## src/rtl/stat_pkg.sv

```systemverilog
// Shared types and widths for the statistics-update request path.
package stat_pkg;

  localparam int unsigned STAT_IDX_W = 12;
  // Increment width of the statistics memory as currently built.
  localparam int unsigned STAT_NUM_W = 1;

  typedef struct packed {
    logic [STAT_IDX_W-1:0] index;
    logic [STAT_NUM_W-1:0] num;
  } stat_req_t;

  typedef enum logic {
    ARB = 1'b0,
    GAP = 1'b1
  } arb_state_e;

endpackage

```

## src/rtl/stat_req_fifo.sv

```systemverilog
// Per-source request FIFO; full and empty are decoded from the registered occupancy count.
module stat_req_fifo #(
  parameter int unsigned Width = 13,
  parameter int unsigned Depth = 4
) (
  input  logic             Clock,
  input  logic             nReset,
  input  logic             push_i,
  input  logic             pop_i,
  input  logic [Width-1:0] data_i,
  output logic [Width-1:0] data_o,
  output logic             full_o,
  output logic             empty_o
);

  localparam int unsigned PtrW = $clog2(Depth);

  logic [PtrW-1:0]  wr_q, rd_q;
  logic [PtrW:0]    cnt_q, cnt_d;
  logic [Width-1:0] mem_q [Depth];
  logic             do_push, do_pop;

  assign full_o  = (cnt_q == (PtrW+1)'(Depth));
  assign empty_o = (cnt_q == '0);
  // A pop in the same cycle never frees a slot for this cycle's push.
  assign do_push = push_i & ~full_o;
  assign do_pop  = pop_i & ~empty_o;
  assign data_o  = mem_q[rd_q];

  always_comb begin
    cnt_d = cnt_q;
    unique case ({do_push, do_pop})
      2'b10:   cnt_d = cnt_q + (PtrW+1)'(1);
      2'b01:   cnt_d = cnt_q - (PtrW+1)'(1);
      default: cnt_d = cnt_q;
    endcase
  end

  always_ff @(posedge Clock) begin
    if (!nReset) begin
      wr_q  <= '0;
      rd_q  <= '0;
      cnt_q <= '0;
    end else begin
      cnt_q <= cnt_d;
      if (do_push) wr_q <= wr_q + PtrW'(1);
      if (do_pop)  rd_q <= rd_q + PtrW'(1);
    end
  end

  always_ff @(posedge Clock) begin
    if (do_push) mem_q[wr_q] <= data_i;
  end

endmodule

```

## src/rtl/stat_req_arbiter.sv

```systemverilog
// Buffers per-source statistic updates and issues them round-robin to the memory update port,
// never on two consecutive cycles; counts per-source overflow drops.
module stat_req_arbiter
  import stat_pkg::*;
#(
  parameter int unsigned SRC_CNT           = 4,
  parameter int unsigned INC_LEN_BIT_WIDTH = 1,
  parameter int unsigned FIFO_DEPTH        = 4,
  parameter int unsigned DROP_CNT_WIDTH    = 16
) (
  input  logic                                  Clock,
  input  logic                                  nReset,
  input  logic [SRC_CNT-1:0]                    qvSrcReq,
  input  logic [SRC_CNT*STAT_IDX_W-1:0]         qvSrcIndex,
  input  logic [SRC_CNT*INC_LEN_BIT_WIDTH-1:0]  qvSrcNum,
  output logic [SRC_CNT-1:0]                    qvSrcFull,
  input  logic                                  qDropClr,
  output logic [SRC_CNT*DROP_CNT_WIDTH-1:0]     qvDropCnt,
  output logic                                  qStatUpdtReq,
  output logic [STAT_IDX_W-1:0]                 qvStatUpdtReqIndex,
  output logic [INC_LEN_BIT_WIDTH-1:0]          qvStatUpdtNum
);

  localparam int unsigned EntryW = STAT_IDX_W + INC_LEN_BIT_WIDTH;
  localparam int unsigned SelW   = (SRC_CNT > 1) ? $clog2(SRC_CNT) : 1;

  logic [SRC_CNT-1:0] fifo_full, fifo_empty, fifo_pop;
  logic [EntryW-1:0]  fifo_dout [SRC_CNT];

  for (genvar i = 0; i < SRC_CNT; i++) begin : g_src
    logic                      drop;
    logic [DROP_CNT_WIDTH-1:0] cnt_q, cnt_d;

    stat_req_fifo #(
      .Width (EntryW),
      .Depth (FIFO_DEPTH)
    ) u_fifo (
      .Clock   (Clock),
      .nReset  (nReset),
      .push_i  (qvSrcReq[i]),
      .pop_i   (fifo_pop[i]),
      .data_i  ({qvSrcIndex[i*STAT_IDX_W +: STAT_IDX_W],
                 qvSrcNum[i*INC_LEN_BIT_WIDTH +: INC_LEN_BIT_WIDTH]}),
      .data_o  (fifo_dout[i]),
      .full_o  (fifo_full[i]),
      .empty_o (fifo_empty[i])
    );

    assign drop = qvSrcReq[i] & fifo_full[i];

    // A clear coinciding with a drop leaves that drop counted.
    always_comb begin
      cnt_d = cnt_q;
      if (qDropClr) begin
        cnt_d = DROP_CNT_WIDTH'(drop);
      end else if (drop && (cnt_q != '1)) begin
        cnt_d = cnt_q + DROP_CNT_WIDTH'(1);
      end
    end

    always_ff @(posedge Clock) begin
      if (!nReset) cnt_q <= '0;
      else         cnt_q <= cnt_d;
    end

    assign qvDropCnt[i*DROP_CNT_WIDTH +: DROP_CNT_WIDTH] = cnt_q;
  end

  assign qvSrcFull = fifo_full;

  arb_state_e        state_q, state_d;
  logic [SelW-1:0]   rr_q, rr_d, grant_idx;
  logic              grant_vld;
  logic              req_q, req_d;
  logic [EntryW-1:0] entry_q, entry_d;

  // First non-empty source at or after rr_q, wrapping.
  always_comb begin
    grant_vld = 1'b0;
    grant_idx = '0;
    for (int unsigned k = 0; k < SRC_CNT; k++) begin
      logic [SelW-1:0] cand;
      cand = SelW'((32'(rr_q) + k) % SRC_CNT);
      if (!grant_vld && !fifo_empty[cand]) begin
        grant_vld = 1'b1;
        grant_idx = cand;
      end
    end
  end

  always_comb begin
    state_d  = state_q;
    rr_d     = rr_q;
    fifo_pop = '0;
    req_d    = 1'b0;
    entry_d  = entry_q;
    unique case (state_q)
      ARB: begin
        if (grant_vld) begin
          fifo_pop[grant_idx] = 1'b1;
          req_d               = 1'b1;
          entry_d             = fifo_dout[grant_idx];
          rr_d                = (grant_idx == SelW'(SRC_CNT - 1)) ? '0
                                                                  : grant_idx + SelW'(1);
          state_d             = GAP;
        end
      end
      GAP: state_d = ARB;
    endcase
  end

  always_ff @(posedge Clock) begin
    if (!nReset) begin
      state_q <= ARB;
      rr_q    <= '0;
      req_q   <= 1'b0;
      entry_q <= '0;
    end else begin
      state_q <= state_d;
      rr_q    <= rr_d;
      req_q   <= req_d;
      entry_q <= entry_d;
    end
  end

  assign qStatUpdtReq       = req_q;
  assign qvStatUpdtReqIndex = entry_q[EntryW-1 -: STAT_IDX_W];
  assign qvStatUpdtNum      = entry_q[INC_LEN_BIT_WIDTH-1:0];

endmodule

```

## config.mk

```make
export PLATFORM = ihp-sg13g2
export DESIGN_NAME = stat_req_arbiter
export DESIGN_NICKNAME = d
export VERILOG_FILES = /design/src/rtl/stat_pkg.sv /design/src/rtl/stat_req_fifo.sv /design/src/rtl/stat_req_arbiter.sv
export SDC_FILE = /design/constraint.sdc
export NUM_CORES = 1
export LEC_CHECK = 0
export BUFFER_PORTS_ARGS = -buffer_cell sg13g2_buf_2
export CORE_MARGIN = 22
export CORE_UTILIZATION = 53
export CTS_CLUSTER_DIAMETER = 120
export CTS_CLUSTER_SIZE = 4
export DETAILED_ROUTE_END_ITERATION = 7
export PLACE_DENSITY = 0.84
export RECOVER_POWER = 100
export SYNTH_ARGS = -nofsm -noshare
export SYNTH_HDL_FRONTEND = slang
export SYNTH_SLANG_ARGS = --single-unit
```

## constraint.sdc

```tcl
create_clock -name Clock -period 1.25 [get_ports Clock]
set_input_delay 0.375 -clock Clock [delete_from_list [all_inputs] [get_ports Clock]]
set_output_delay 0.375 -clock Clock [all_outputs]
set_load 0.02 [all_outputs]
```

==> metrics.cfg <==
[floorplan]
ios=141
n_tap_cell=0
fp.dieW_um=272
core_sq_um=51700
fp.dieArea_sq_um=74100
rows=60
die_h_um=272
start_util_pct=53.4

[timing]
rsz0062_at_grt=yes
fin_crit_ns=1.50
max_freq_mhz=665
max_slew_margin_pct=86.8
hold_violations=0
finClkSkew_ns=0.0144
slew_viol_final=0
period_share_pct=120
fin_ws_ns=-0.254
setup_viol=248
drv_fanout=1
tightest_slew_ns=0.330

[run]
cap_violations=0

[setup_path]
cp.required_ns=1.54
critPathLaunchType=flop
worstReg2RegStart=g_src[1].u_fifo.cnt_q[1]
timing.rr.end=g_src[1].u_fifo.mem_q[0][12]
cp.arrival_ns=1.79
reg2reg_depth=9
cp-startpoint=g_src[1].u_fifo.cnt_q[1]
crit_end=g_src[1].u_fifo.mem_q[0][12]
cp-end-kind=flop
path_class=reg -> reg
cp_max_fo=8
rrSetupSlack_ns=-0.25

[cts]
cts_tree=done
clock-sinks=324
cts_made_buffers=98
clock_path_buffers=3
cts.clk_slew.worst_paths_ns=0.02
holdBufCountCts=0
cts_root_buf=buf_8
h-tree-depth=4
worstSkewPairLatency_ns=0.41

[power_and_ir_drop]
leakage_nw=1200
total_power_mw=46.7
cellPowerDensity_nw_per_um2=1180
ir_drop_mv=16.1

[logic_synthesis]
netlist_area_sq_um=27600
synth_seq_cells=324
avgSynthCellArea_sq_um=23.4
synth_cell_types=39
yosys_warnings=1
yosysSeqAreaShare_pct=57.5
syn_inst=1178
synth.area.top_cells=dfrbpq_1 (58%), mux2_1 (14%), mux4_1 (7.2%)
yosysTopAreaCellShare_pct=57.5
synth_top_area_cell=dfrbpq_1

[cells_and_area]
n_antenna_cell=0
final_layout_size_suffix_gt1_share_pct=23.3
syn2layout_area_growth_pct=43.6
fin_nets=2004
utilization_pct=76.6

[place]
port_buffers=140
place_hpwl_um=39600
place_ws_ns=-0.101
place.gp.congestion=0.531

[min_path]
min_path_type=in -> reg

[detailed_routing]
drc=0
wl_um=70500
drtIter0Drc=890
wire_per_inst_um=36.0
vias_per_cell=6.32
vias=12400
dr.pass1.iters=5
antenna_left=0

[outcome]
failed_checks=max-fanout violations, negative setup slack
status=complete, but fails checks

[global_route]
gr-total-overflow=0
antenna_found_initial=0
grt_first_pass_wirelength_um=95600
grt_start_max_net_pins=17
grt_pass1_vias=12400
grtUsageTotal_pct=11.3

## synthesized netlist by cell type (all sizes together)
cell	instances
nor4	17
a22oi	13
and4	6
or3	2
and3	2
nand2	51
a21oi	43
buf	96
and2	19
a21o	4
nor3	20
tiehi	1
inv	23
nand3	38
o21ai	23
mux2	216
a221oi	20
xor2	45
xnor2	25
nor2b	6
nand2b	3
or2	8
mux4	52
nor2	100
dfrbpq	324
nand3b	6
nand4	15
## repair_timing
action                     CTS  global route
setup endpoints to repair  160           269
resized for setup           79           149
setup buffers               34            37
pin swaps                   53            70
## through the flow
stage               TNS, ns  hold WS [ns]  std cells  instance area (sq um)
global placement      -3.10         0.299       1783                  32800
finish               -20.76         0.186       1962                  39600
global route         -39.49         0.139       1962                  39600
CTS                   -1.46         0.148       1931                  38700
floorplan           -0.0491         0.299       1501                  30000
detailed placement    -6.14         0.297       1783                  32800
## worst min path at each step
stage	startpoint	endpoint	slack, ns	cells after the start
floorplan	g_src[1].u_fifo.mem_q[0][0]	g_src[1].u_fifo.mem_q[0][0]	0.30	1
global placement	g_src[2].cnt_q[4]	g_src[2].cnt_q[4]	0.30	2
detailed placement	g_src[2].cnt_q[4]	g_src[2].cnt_q[4]	0.30	2
CTS	qvSrcIndex[15]	g_src[1].u_fifo.mem_q[2][4]	0.15	2
global route	qvSrcIndex[12]	g_src[1].u_fifo.mem_q[3][1]	0.14	2
finish	qvSrcIndex[33]	g_src[2].u_fifo.mem_q[0][10]	0.19	2
## flip-flops by register name, summed over array words and instances, names as in the netlist, named ones only
| name | count |
|---|---|
| g_src.u_fifo.mem_q | 208 |
| g_src.u_fifo.cnt_q | 12 |
| rr_q | 2 |
| state_q | 1 |
| g_src.u_fifo.wr_q | 8 |
| entry_q | 13 |
| g_src.cnt_q | 64 |
| g_src.u_fifo.rd_q | 8 |
## metal layers
layer | vias up | routed length [um] | track usage [%]
Metal4 | 2 | 4990 | 1.14
Metal1 | 5769 | - | -
Metal2 | 6014 | 38100 | 29.9
Metal5 | - | 1 | 0
Metal3 | 612 | 27500 | 15.9
## placed cells by master, fill, tap and decap left out, types with 45 or more instances in the layout
cell type,Yosys,final
tiehi,1,324
dfrbpq_1,324,313
mux2_1,216,216
buf_1,65,194
buf_2,17,148
buf_16,0,124
nor2_1,97,84
buf_8,9,68
mux4_1,52,52
xor2_1,45,45
## kinds of logic (layout without fill, tap and decap cells)
family	after synthesis	count (layout)	share of synthesized area, %
buffers and inverters	119	580	3.78
AOI/OAI and AO/OA	103	103	3.94
muxes	268	268	21.4
and+or+nand+nor	293	293	9.67
other	1	324	0.0263
xor gates and xnor gates	70	70	3.68
DFF	324	324	57.5
## critical path, cell delays in order, from the launching register on
cell and delay, ns:
dfrbpq_2 0.19, buf_8 0.07, nor2_2 0.04, nand2_2 0.05, buf_1 0.08, and2_1 0.25, inv_2 0.10, nor3_2 0.24
buf_8 0.17, mux2_1 0.18
## power by group
group	internal, mW	total, mW	switching [mW]
clock	13.0	17.8	4.76
sequential	17.8	19.2	1.42
combinational	5.15	9.64	4.49
total	36.0	46.7	10.7
## layout make-up
| type | instances | area [sq um] |
|---|---|---|
| multi-input cells | 734 | 10900 |
| flip-flops and latches | 324 | 15900 |
| tie cells | 324 | 2350 |
| fillers | 1700 | 12100 |
| repair buffers | 440 | 5180 |
| clock buffers | 117 | 5130 |
| inverters | 23 | 138 |
(Power assumes the default switching activity.)
